===== src/rtl/ram_pkg.sv =====
// ram_pkg: shared definitions for the RAM burst master.
//   state_t / IDLE, WRITE, READ, DRAIN : controller state encoding
//   fifo_occupancy()                   : read-path slots committed after this cycle's pop
package ram_pkg;

    typedef logic [1:0] state_t;

    localparam state_t IDLE  = 2'd0;
    localparam state_t WRITE = 2'd1;
    localparam state_t READ  = 2'd2;
    localparam state_t DRAIN = 2'd3;

    // Entries already buffered plus the read still travelling from the RAM,
    // minus the entry the consumer takes this cycle. A new read may only be
    // issued while this stays below the FIFO depth of two.
    function automatic logic [2:0] fifo_occupancy(input logic [1:0] count,
                                                  input logic       inflight,
                                                  input logic       pop);
        return {1'b0, count} + {2'b00, inflight} - {2'b00, pop};
    endfunction

endpackage


===== src/rtl/ram_rd_fifo.sv =====
// ram_rd_fifo: two-entry first-word-fall-through FIFO for returned read data.
//   clk, rst   : clock, asynchronous active-high reset (clears storage)
//   push       : write push_data this cycle (ignored when full)
//   push_data  : data word to store
//   pop        : consume the head entry (ignored when empty)
//   count      : number of valid entries, 0..2
//   head       : oldest entry, held stable until popped
module ram_rd_fifo
    import ram_pkg::*;
#(
    parameter int WIDTH = 8
) (
    input  logic             clk,
    input  logic             rst,
    input  logic             push,
    input  logic [WIDTH-1:0] push_data,
    input  logic             pop,
    output logic [1:0]       count,
    output logic [WIDTH-1:0] head
);

    logic [WIDTH-1:0] mem_r [0:1];
    logic             rd_ptr_r;
    logic             wr_ptr_r;
    logic [1:0]       count_r;
    logic             push_ok_s;
    logic             pop_ok_s;

    // Guard push/pop against full/empty so the pointers can never slip.
    always_comb begin
        push_ok_s = push && (count_r != 2'd2);
        pop_ok_s  = pop  && (count_r != 2'd0);
    end

    // Storage, pointers and occupancy.
    always_ff @(posedge clk or posedge rst) begin
        if (rst) begin
            mem_r[0] <= {WIDTH{1'b0}};
            mem_r[1] <= {WIDTH{1'b0}};
            rd_ptr_r <= 1'b0;
            wr_ptr_r <= 1'b0;
            count_r  <= 2'd0;
        end else begin
            if (push_ok_s) begin
                mem_r[wr_ptr_r] <= push_data;
                wr_ptr_r        <= ~wr_ptr_r;
            end
            if (pop_ok_s) begin
                rd_ptr_r <= ~rd_ptr_r;
            end
            case ({push_ok_s, pop_ok_s})
                2'b10:   count_r <= count_r + 2'd1;
                2'b01:   count_r <= count_r - 2'd1;
                default: count_r <= count_r;
            endcase
        end
    end

    assign count = count_r;
    assign head  = mem_r[rd_ptr_r];

endmodule


===== src/rtl/ram_burst_master.sv =====
// ram_burst_master: turns single burst commands into per-beat accesses on a
// single-port RAM with one cycle of read latency.
//   clk, rst                        : clock, asynchronous active-high reset
//   cmd_valid/cmd_ready             : command handshake (accepted only when idle)
//   cmd_write, cmd_addr, cmd_len    : direction, start address, beats minus one
//   wr_valid/wr_ready/wr_data       : write-beat stream into the RAM
//   rd_valid/rd_ready/rd_data       : read-beat stream out of the RAM
//   busy                            : a burst is in progress
//   ram_enable, ram_wr_en,
//   ram_address, ram_data_in        : RAM request port
//   ram_data_out                    : RAM read data, valid one cycle after a read
module ram_burst_master
    import ram_pkg::*;
#(
    parameter int DEPTH = 4,
    parameter int WIDTH = 8
) (
    input  logic             clk,
    input  logic             rst,
    input  logic             cmd_valid,
    output logic             cmd_ready,
    input  logic             cmd_write,
    input  logic [DEPTH-1:0] cmd_addr,
    input  logic [DEPTH-1:0] cmd_len,
    input  logic             wr_valid,
    output logic             wr_ready,
    input  logic [WIDTH-1:0] wr_data,
    output logic             rd_valid,
    input  logic             rd_ready,
    output logic [WIDTH-1:0] rd_data,
    output logic             busy,
    output logic             ram_enable,
    output logic             ram_wr_en,
    output logic [DEPTH-1:0] ram_address,
    output logic [WIDTH-1:0] ram_data_in,
    input  logic [WIDTH-1:0] ram_data_out
);

    localparam logic [DEPTH-1:0] ADDR_ONE  = {{(DEPTH-1){1'b0}}, 1'b1};
    localparam logic [DEPTH:0]   COUNT_ONE = {{DEPTH{1'b0}}, 1'b1};

    state_t           state_r;
    state_t           state_nxt_s;
    logic [DEPTH-1:0] addr_r;
    logic [DEPTH-1:0] addr_nxt_s;
    logic [DEPTH:0]   count_r;      // beats still to issue; one wider to hold 2**DEPTH
    logic [DEPTH:0]   count_nxt_s;
    logic             inflight_r;   // a read was issued last cycle; its data arrives now

    logic [1:0]       fifo_count_s;
    logic [WIDTH-1:0] fifo_head_s;
    logic             pop_s;
    logic             issue_s;
    logic             write_beat_s;
    logic             last_beat_s;

    // Beat qualification. The issue rule counts the entry being popped this
    // cycle as free, which is what lets rd_ready held high stream one beat per
    // cycle through a FIFO of only two entries.
    always_comb begin
        pop_s        = (fifo_count_s != 2'd0) && rd_ready;
        write_beat_s = (state_r == WRITE) && wr_valid;
        last_beat_s  = (count_r == COUNT_ONE);
        if (state_r == READ) begin
            issue_s = fifo_occupancy(fifo_count_s, inflight_r, pop_s) < 3'd2;
        end else begin
            issue_s = 1'b0;
        end
    end

    // Next-state, address and beat-counter logic.
    always_comb begin
        state_nxt_s = state_r;
        addr_nxt_s  = addr_r;
        count_nxt_s = count_r;
        case (state_r)
            IDLE: begin
                if (cmd_valid) begin
                    addr_nxt_s  = cmd_addr;
                    count_nxt_s = {1'b0, cmd_len} + COUNT_ONE;
                    if (cmd_write) begin
                        state_nxt_s = WRITE;
                    end else begin
                        state_nxt_s = READ;
                    end
                end else begin
                    state_nxt_s = IDLE;
                end
            end
            WRITE: begin
                if (write_beat_s) begin
                    addr_nxt_s  = addr_r + ADDR_ONE;
                    count_nxt_s = count_r - COUNT_ONE;
                    if (last_beat_s) begin
                        state_nxt_s = IDLE;
                    end else begin
                        state_nxt_s = WRITE;
                    end
                end else begin
                    state_nxt_s = WRITE;
                end
            end
            READ: begin
                if (issue_s) begin
                    addr_nxt_s  = addr_r + ADDR_ONE;
                    count_nxt_s = count_r - COUNT_ONE;
                    if (last_beat_s) begin
                        state_nxt_s = DRAIN;
                    end else begin
                        state_nxt_s = READ;
                    end
                end else begin
                    state_nxt_s = READ;
                end
            end
            DRAIN: begin
                if ((fifo_count_s == 2'd0) && !inflight_r) begin
                    state_nxt_s = IDLE;
                end else begin
                    state_nxt_s = DRAIN;
                end
            end
            default: begin
                state_nxt_s = IDLE;
                addr_nxt_s  = {DEPTH{1'b0}};
                count_nxt_s = {(DEPTH+1){1'b0}};
            end
        endcase
    end

    // Controller state registers; reset drops any read still returning.
    always_ff @(posedge clk or posedge rst) begin
        if (rst) begin
            state_r    <= IDLE;
            addr_r     <= {DEPTH{1'b0}};
            count_r    <= {(DEPTH+1){1'b0}};
            inflight_r <= 1'b0;
        end else begin
            state_r    <= state_nxt_s;
            addr_r     <= addr_nxt_s;
            count_r    <= count_nxt_s;
            inflight_r <= issue_s;
        end
    end

    // Read data lands in the FIFO the cycle after its issue.
    ram_rd_fifo #(
        .WIDTH (WIDTH)
    ) u_rd_fifo (
        .clk       (clk),
        .rst       (rst),
        .push      (inflight_r),
        .push_data (ram_data_out),
        .pop       (pop_s),
        .count     (fifo_count_s),
        .head      (fifo_head_s)
    );

    // Handshake, status and RAM port outputs. Write data is gated so the RAM
    // only ever sees wr_data on an accepted write beat.
    always_comb begin
        cmd_ready   = (state_r == IDLE);
        busy        = (state_r != IDLE);
        wr_ready    = (state_r == WRITE);
        rd_valid    = (fifo_count_s != 2'd0);
        rd_data     = fifo_head_s;
        ram_enable  = write_beat_s || issue_s;
        ram_wr_en   = write_beat_s;
        ram_address = addr_r;
        if (write_beat_s) begin
            ram_data_in = wr_data;
        end else begin
            ram_data_in = {WIDTH{1'b0}};
        end
    end

endmodule


===== config.mk =====
export PLATFORM = ihp-sg13g2
export DESIGN_NAME = ram_burst_master
export DESIGN_NICKNAME = d
export VERILOG_FILES = /design/src/rtl/ram_pkg.sv /design/src/rtl/ram_rd_fifo.sv /design/src/rtl/ram_burst_master.sv
export SDC_FILE = /design/constraint.sdc
export NUM_CORES = 1
export LEC_CHECK = 0
export ABC_AREA = 1
export BUFFER_PORTS_ARGS = -buffer_cell sg13g2_buf_2
export CAP_MARGIN = 5
export CORE_MARGIN = 35
export CORE_UTILIZATION = 57
export CTS_CLUSTER_SIZE = 6
export DETAILED_ROUTE_END_ITERATION = 7
export PLACE_DENSITY = 0.83
export SLEW_MARGIN = 20
export SYNTH_ARGS = -nofsm -noshare
export SYNTH_HDL_FRONTEND = slang
export SYNTH_HIERARCHICAL = 1
export SYNTH_SLANG_ARGS = --single-unit

===== constraint.sdc =====
create_clock -name clk -period 1.9 [get_ports clk]
set_input_delay 0.38 -clock clk [delete_from_list [all_inputs] [get_ports clk]]
set_output_delay 0.38 -clock clk [all_outputs]
set_load 0.02 [all_outputs]

==> results of run 1 <==
## final timing paths
check / from / to / slack [ps] / cells after the start
setup / recovery: state_r[0] / ram_data_in[6] / 460 / 6
hold / removal: u_rd_fifo/rd_ptr_r / u_rd_fifo/rd_ptr_r / 280 / 1
setup reg to reg: state_r[0] / count_r[3] / 640 / 9
hold reg to reg: u_rd_fifo/rd_ptr_r / u_rd_fifo/rd_ptr_r / 280 / 1
max in group asynchronous: rst / u_rd_fifo/mem_r[9] / 1110 / 3
min in group asynchronous: rst / state_r[0] / 460 / 2
## kinds of logic (layout without fill, tap and decap cells)
family	count (synthesis)	count (layout)	share of synthesized area [%]
mux	8	8	4.31
xor+xnor	5	5	2.16
simple gates	153	153	36.7
buf+inv	25	97	5.07
compound gates	18	18	5.18
flops	32	32	46.6
## report_power, final
group / internal [uW] / switching (uW)
logic: 521 / 768
clock network: 172 / 138
registers: 1360 / 166
total: 2060 / 1070
## cell type report
cell class / instances / area, um^2
flip-flops and latches: 32 / 1570
repair buffers: 68 / 593
inverters: 20 / 116
multi-input cells: 184 / 1630
clock buffers: 9 / 131
fillers: 288 / 1480
## critical path, delay by kind of cell (launching register included)
family	cells	cell delay (ps)
buffers and inverters	3	330
flip-flops	1	230
AND/OR/NAND/NOR	3	280
## registers in the layout, summed over array words and instances, names as in the netlist
| name | cells |
|---|---|
| count_r | 5 |
| inflight_r | 1 |
| ram_address | 4 |
| state_r | 2 |
| u_rd_fifo/count | 2 |
| u_rd_fifo/mem_r | 16 |
| u_rd_fifo/rd_ptr_r | 1 |
| u_rd_fifo/wr_ptr_r | 1 |
## metal layers
metal / global-route usage [%] / wire, um / vias up
Metal2: 12.8 / 4440 / 712
Metal3: 6.27 / 2730 / 25
Metal5: 0 / 0 / -
Metal1: - / - / 940
Metal4: 0 / 97 / 0
## cell usage in the layout, fill, tap and decap left out
cell type  synthesis  layout
nand2_1           89      89
buf_2              1      55
dfrbpq_1          32      32
nand3_1           28      28
inv_1             18      18
buf_1              3      13
o21ai_1           10      10
nor2b_1           10      10
buf_4              0       9
nor2_1             8       8
mux2_1             8       8
nand2b_1           6       6
a21oi_1            6       6
nand2_2            4       4
xnor2_1            3       3
nor2_2             2       2
nand4_1            2       2
a21oi_2            2       2
xor2_1             2       2
inv_2              1       1
and2_1             1       1
nand2b_2           1       1
nand3b_1           1       1
or2_1              1       1
inv_4              1       1
## per-stage QoR
| stage | setup WS [ps] | power, uW | hold WS (ps) | instance area, um^2 | utilization [%] |
|---|---|---|---|---|---|
| floorplan | 759 | 2390 | 265 | 3370 | - |
| global placement | 648 | 2790 | 272 | 3900 | 70.8 |
| detailed placement | 592 | 2840 | 269 | 3900 | 70.8 |
| CTS | 448 | 3160 | 279 | 4040 | 73.2 |
| global route | 353 | 3340 | 283 | 4040 | 73.2 |
| finish | 464 | 3130 | 275 | 4040 | 73.2 |
==> results.json, run 1 <==
{
  "status": "finished, final reports clean",
  "io_buffers": 55,
  "rsz0062_at_grt": "no",
  "initial_utilization_pct": 61.0,
  "clkSinkCount": 32,
  "dpl.hpwl_um": 6150,
  "nNetsFinal": 345,
  "ys_seq_elements": 32,
  "first_pass_iters": 4,
  "hp-class": "reg -> reg",
  "slew_headroom_pct": 90.2,
  "yosysWarnings": 4,
  "cp_max_fo": 8,
  "maxSlewViolCount": 0,
  "postCtsSetupBuffers": 0,
  "yosysMostFrequentCell": "nand2_1",
  "dieArea_um2": 21600,
  "vdd_drop_max_mv": 5.56,
  "stdcell_count": 313,
  "syn_area_um2": 3370,
  "wirelength_um": 7270,
  "num_vias": 1677,
  "antenna_found_initial": 0,
  "seq_area_frac_synth_pct": 46.6,
  "syn_nets": 271,
  "antenna_cells": 0,
  "drc_errors": 0,
  "synth.distinct_cells": 25,
  "p_per_area_nw_per_um2": 776,
  "clock.fmax_ghz": 0.696,
  "cp.required_ps": 1520,
  "numCtsBuffers": 9,
  "clk_pin_slew_ps": 40,
  "cp-end-kind": "output pin",
  "worstSetupStartpointType": "flip-flop",
  "syn_to_final_growth_pct": 19.9,
  "ys.flop_type": "dfrbpq_1",
  "core_area_um2": 5520,
  "setup_viol": 0,
  "cts_hold_buf": 0,
  "fp.dieW_um": 147,
  "wl_per_cell_um": 23.2,
  "drive_gt1_share_pct": 24.0,
  "syn_inst": 241,
  "path_class": "reg -> out",
  "row_count": 19,
  "synth_top_area_share_pct": 46.6,
  "post_cts_resized": 0,
  "clock_skew_ps": 4.28,
  "path_cells": "inv_2 > nor2_2 > nand2_2 > buf_1 > nor2b_1 > buf_2",
  "hold_viol": 0,
  "finalSetupTns_ps": 0,
  "first_iter_violations": 124,
  "grt_pass1_vias": 1673,
  "ios": 56,
  "clk_root_buffer_cell": "buf_4",
  "arrival_ps": 1060,
  "place_congestion": 0.504,
  "drv_cap": 0,
  "synth.top_cells.by_area": "dfrbpq_1, nand2_1, nand3_1",
  "placed_cells": 304,
  "cts_tree": "built",
  "drv_fanout": 0,
  "track_usage_pct": 4.60,
  "num_tap_cells": 0,
  "grt_pass1_wl_um": 11100,
  "clk_path_buf_depth": 2,
  "ant_nets": 0,
  "clk-insertion-delay-late_ps": 220,
  "cpPeakStageDelay_ps": 230,
  "gr-total-overflow": 0,
  "worstMarginPinSlew_ps": 246,
  "power.leakage_uw": 0.112,
  "finalCritPeriodShare_pct": 75.6,
  "critPathSlowestCell": "dfrbpq_1",
  "avgSynthCellArea_um2": 14.0,
  "h-tree-depth": 3,
  "vias_per_cell": 5.36,
  "die_y_um": 147,
  "grt_max_degree": 9,
  "synth_top_area_cell": "dfrbpq_1",
  "synth_top_cells_by_count": "nand2_1, dfrbpq_1, nand3_1",
  "period_needed_ps": 1440
}
(Power assumes the default switching activity.)
==> run 2: changes to the inputs <==
--- a/config.mk
+++ b/config.mk
@@ -9,10 +9,10 @@
 export BUFFER_PORTS_ARGS = -buffer_cell sg13g2_buf_2
 export CAP_MARGIN = 5
 export CORE_MARGIN = 35
-export CORE_UTILIZATION = 57
+export CORE_UTILIZATION = 48
 export CTS_CLUSTER_SIZE = 6
 export DETAILED_ROUTE_END_ITERATION = 7
-export PLACE_DENSITY = 0.83
+export PLACE_DENSITY = 0.74
 export SLEW_MARGIN = 20
 export SYNTH_ARGS = -nofsm -noshare
 export SYNTH_HDL_FRONTEND = slang
==> constraint.sdc (replaced) <==
create_clock -name clk -period 1.2 [get_ports clk]
set_input_delay 0.24 -clock clk [delete_from_list [all_inputs] [get_ports clk]]
set_output_delay 0.24 -clock clk [all_outputs]
set_load 0.02 [all_outputs]
==> results.json, run 2 (synthesized netlist as in run 1, its figures left out) <==
{
  "worstSetupStartpointType": "flip-flop",
  "cp.required_ps": 960,
  "clkSinkCount": 32,
  "path_cells": "inv_2 > nor2_2 > nand2_2 > buf_1 > nor2b_1 > buf_2",
  "clk_path_buf_depth": 2,
  "num_vias": 1760,
  "core_area_um2": 6630,
  "arrival_ps": 910,
  "nNetsFinal": 359,
  "clk_root_buffer_cell": "buf_4",
  "report.power.total_uw": 5080,
  "regMostFlops": "u_rd_fifo/mem_r",
  "wl_per_cell_um": 23.1,
  "fp.dieW_um": 154,
  "antenna_cells": 0,
  "cts_tree": "built",
  "num_tap_cells": 0,
  "final_core_util_pct": 63.0,
  "path_class": "reg -> out",
  "worstMarginPinSlew_ps": 238,
  "row_count": 21,
  "final_common_cell": "nand2_1",
  "cpPeakStageDelay_ps": 220,
  "critPathSlowestCell": "dfrbpq_2",
  "hold_viol": 0,
  "cp_max_fo": 4,
  "antenna_found_initial": 0,
  "maxSlewViolCount": 0,
  "route.metal4.wl_um": 99,
  "place_congestion": 0.505,
  "vdd_drop_max_mv": 9.65,
  "ant_nets": 0,
  "h-tree-depth": 3,
  "wirelength_um": 7560,
  "drc_errors": 0,
  "status": "finished, final reports clean",
  "highest_layer": "Metal4",
  "largest_reg_flops": 16,
  "p_per_area_nw_per_um2": 1220,
  "power.leakage_uw": 0.178,
  "hp-class": "in -> reg",
  "drive_gt1_share_pct": 26.9,
  "grt_pass1_vias": 1663,
  "syn_to_final_growth_pct": 24.2,
  "metal3WireLength_um": 3020,
  "io_buffers": 55,
  "period_needed_ps": 1150,
  "slew_headroom_pct": 90.5,
  "first_pass_iters": 4,
  "dieArea_um2": 23600,
  "numCtsBuffers": 9,
  "clock.fmax_ghz": 0.867,
  "cp-end-kind": "output pin",
  "finalCritPeriodShare_pct": 96.1,
  "layout.cells.most_common_list": "nand2_1, buf_2, nand3_1",
  "clk-insertion-delay-late_ps": 220,
  "clock_skew_ps": 4.42,
  "finalSetupTns_ps": 0,
  "drv_cap": 0,
  "vias_per_cell": 5.38,
  "clk_pin_slew_ps": 40,
  "placed_cells": 304,
  "dpl.hpwl_um": 5950,
  "drv_fanout": 0,
  "first_iter_violations": 94,
  "ios": 56,
  "setup_viol": 0,
  "die_y_um": 154,
  "track_usage_pct": 4.18,
  "whs_ps": 193,
  "wl_metal2_um": 4440,
  "initial_utilization_pct": 50.8,
  "stdcell_count": 327,
  "gr-total-overflow": 0,
  "grt_max_degree": 9,
  "grt_pass1_wl_um": 10900
}
[run 2: cell count changes in the layout (fill, tap and decap cells not counted), sizes merged]
cell and change:
buf +14
[run 2: power breakdown]
group | total [uW] | switching [uW] | internal (uW)
clock | 512 | 238 | 273
combinational | 2140 | 1240 | 897
sequential | 2430 | 262 | 2170
total | 5080 | 1740 | 3340
[run 2: routing by layer]
metal	GRT usage (%)	vias to the layer above
Metal3	6.27	32
Metal5	0	-
Metal4	0	0
Metal1	-	968
Metal2	10.9	760
[run 2: worst max-delay path: cells and delay by family (launching register included)]
family / cells / cell delay (ps)
DFF: 1 / 220
buffers and inverters: 3 / 260
and+or+nand+nor: 3 / 210
[run 2: through the flow]
stage               setup slack, ps  area [um^2]
floorplan                       199         3370
global placement                155         3910
detailed placement              110         3910
CTS                            27.9         4060
global route                  -23.6         4180
finish                         46.3         4180
[run 2: final timing paths]
path / cells past startpoint / slack, ps / start / to
min: 3 / 190 / ram_data_out[6] / u_rd_fifo/mem_r[14]
max in group asynchronous: 3 / 610 / rst / count_r[2]
max reg2reg: 9 / 90 / state_r[1] / ram_address[1]
max: 6 / 50 / state_r[0] / ram_data_in[2]
min in group asynchronous: 2 / 310 / rst / ram_address[2]
min reg2reg: 2 / 290 / u_rd_fifo/mem_r[13] / u_rd_fifo/mem_r[13]
[run 2: layout make-up]
| cell class | count | area, um^2 |
|---|---|---|
| Fill cell | 344 | 2450 |
| Multi-Input combinational cell | 184 | 1630 |
| Sequential cell | 32 | 1580 |
| Timing Repair Buffer | 82 | 717 |
| Clock buffer | 9 | 131 |
| Inverter | 20 | 120 |
[run 2: timing repair]
item | CTS | global route
hold buffers | 0 | 0
gates resized for setup | 7 | 5
setup buffers | 1 | 13
endpoints found under the setup margin | 9 | 8
pin swaps | 1 | 4
==> run 3: changes to the inputs <==
--- a/config.mk
+++ b/config.mk
@@ -8,8 +8,10 @@
 export ABC_AREA = 1
 export BUFFER_PORTS_ARGS = -buffer_cell sg13g2_buf_2
 export CAP_MARGIN = 5
+export CELL_PAD_IN_SITES_DETAIL_PLACEMENT = 0
+export CELL_PAD_IN_SITES_GLOBAL_PLACEMENT = 2
 export CORE_MARGIN = 35
-export CORE_UTILIZATION = 48
+export CORE_UTILIZATION = 29
 export CTS_CLUSTER_SIZE = 6
 export DETAILED_ROUTE_END_ITERATION = 7
 export PLACE_DENSITY = 0.74
==> results.json, run 3 (synthesized netlist as in run 1, its figures left out) <==
{
  "status": "finished, final reports clean",
  "cp_max_fo": 6,
  "maxSlewViolCount": 0,
  "p_per_area_nw_per_um2": 1220,
  "first_iter_violations": 72,
  "nNetsFinal": 354,
  "report.power.total_uw": 5050,
  "clock.fmax_ghz": 0.872,
  "hold_viol": 0,
  "vias_per_cell": 5.21,
  "clock_skew_ps": 2.52,
  "hp-class": "in -> reg",
  "worstMarginPinSlew_ps": 206,
  "row_count": 27,
  "cts_hold_buf": 0,
  "track_usage_pct": 3.31,
  "die_y_um": 178,
  "drv_cap": 0,
  "wl_per_cell_um": 23.9,
  "syn_to_final_growth_pct": 23.2,
  "clk_root_buffer_cell": "buf_4",
  "placed_cells": 305,
  "drive_gt1_share_pct": 28.3,
  "clk_path_buf_depth": 2,
  "vdd_drop_max_mv": 31.5,
  "arrival_ps": 910,
  "stdcell_count": 322,
  "grt_pass1_wl_um": 11400,
  "antenna_cells": 0,
  "period_needed_ps": 1150,
  "cp.required_ps": 960,
  "rsz0062_at_grt": "yes",
  "cts_tree": "built",
  "drv_fanout": 0,
  "num_tap_cells": 0,
  "setup_viol": 0,
  "ios": 56,
  "h-tree-depth": 3,
  "final_core_util_pct": 37.8,
  "layout.cells.most_common_list": "nand2_1, buf_2, nand3_1",
  "clkSinkCount": 32,
  "drc_errors": 0,
  "wirelength_um": 7690,
  "cp-end-kind": "output pin",
  "grt_pass1_vias": 1743,
  "numCtsBuffers": 9,
  "dpl.hpwl_um": 6280,
  "largest_reg_flops": 16,
  "clk-insertion-delay-late_ps": 220,
  "finalCritPeriodShare_pct": 95.5,
  "place_congestion": 0.552,
  "fp.dieW_um": 178,
  "final_common_cell": "nand2_1",
  "regMostFlops": "u_rd_fifo/mem_r",
  "path_class": "reg -> out",
  "first_pass_iters": 4,
  "core_area_um2": 11000,
  "ant_nets": 0,
  "timing.reg2reg.setup_slack_ps": 160,
  "slew_headroom_pct": 91.8,
  "num_vias": 1679,
  "io_buffers": 55,
  "whs_ps": 200,
  "power.leakage_uw": 0.443,
  "seqCellArea_um2": 1580,
  "filler_cell_count": 727,
  "initial_utilization_pct": 30.7,
  "worstSetupStartpointType": "flip-flop",
  "gr-total-overflow": 0,
  "dieArea_um2": 31600,
  "multiInputGateArea_um2": 1630,
  "clk_pin_slew_ps": 40,
  "antenna_found_initial": 0,
  "grt_max_degree": 9
}
run 3: through the flow:
step	instance area [um^2]	setup WS, ps	TNS (ps)
after floorplan	3370	199	0
after global placement	3930	150	0
after detailed placement	3930	145	0
after CTS	4080	-10.2	-10.2
after global routing	4150	-47.3	-47.3
final	4150	53.5	0
run 3: final cells by class:
class | instances | area share [%]
Clock buffer | 9 | 3.15
Inverter | 20 | 2.89
Multi-Input combinational cell | 184 | 39.3
Sequential cell | 32 | 38.0
Timing Repair Buffer | 77 | 16.6
run 3: worst paths after layout:
kind,from,end,cells after the start
max reg2reg,state_r[1],ram_address[1],9
min,ram_data_out[6],u_rd_fifo/mem_r[6],3
min in group asynchronous,rst,state_r[1],2
max in group asynchronous,rst,u_rd_fifo/mem_r[0],3
max,u_rd_fifo/count[0],ram_enable,6
min reg2reg,u_rd_fifo/mem_r[4],u_rd_fifo/mem_r[4],2
run 3: metal layers:
layer	vias to the layer above	GRT usage, %	routed length (um)
Metal4	0	0	31
Metal3	10	6.44	4050
Metal1	956	-	-
Metal5	-	0	0
Metal2	713	6.81	3610
run 3: what timing repair did:
item                                   4_1_cts  5_1_grt
setup endpoints to repair                    9       11
setup buffers                                1        7
gates resized for setup                      6        5
pin swaps                                    2        5
endpoints found under the hold margin        0        0
run 3: power breakdown:
| part | total (uW) | internal [uW] | switching [uW] |
|---|---|---|---|
| Clock | 510 | 273 | 236 |
| Sequential | 2450 | 2170 | 272 |
| Combinational | 2100 | 896 | 1200 |
run 3: worst max-delay path, cell delays in order (launching register included):
cell      delay, ps
dfrbpq_2        220
nand2_1          40
nand2_1          50
nand2_1          50
nand2_2          80
o21ai_1         120
buf_2           130
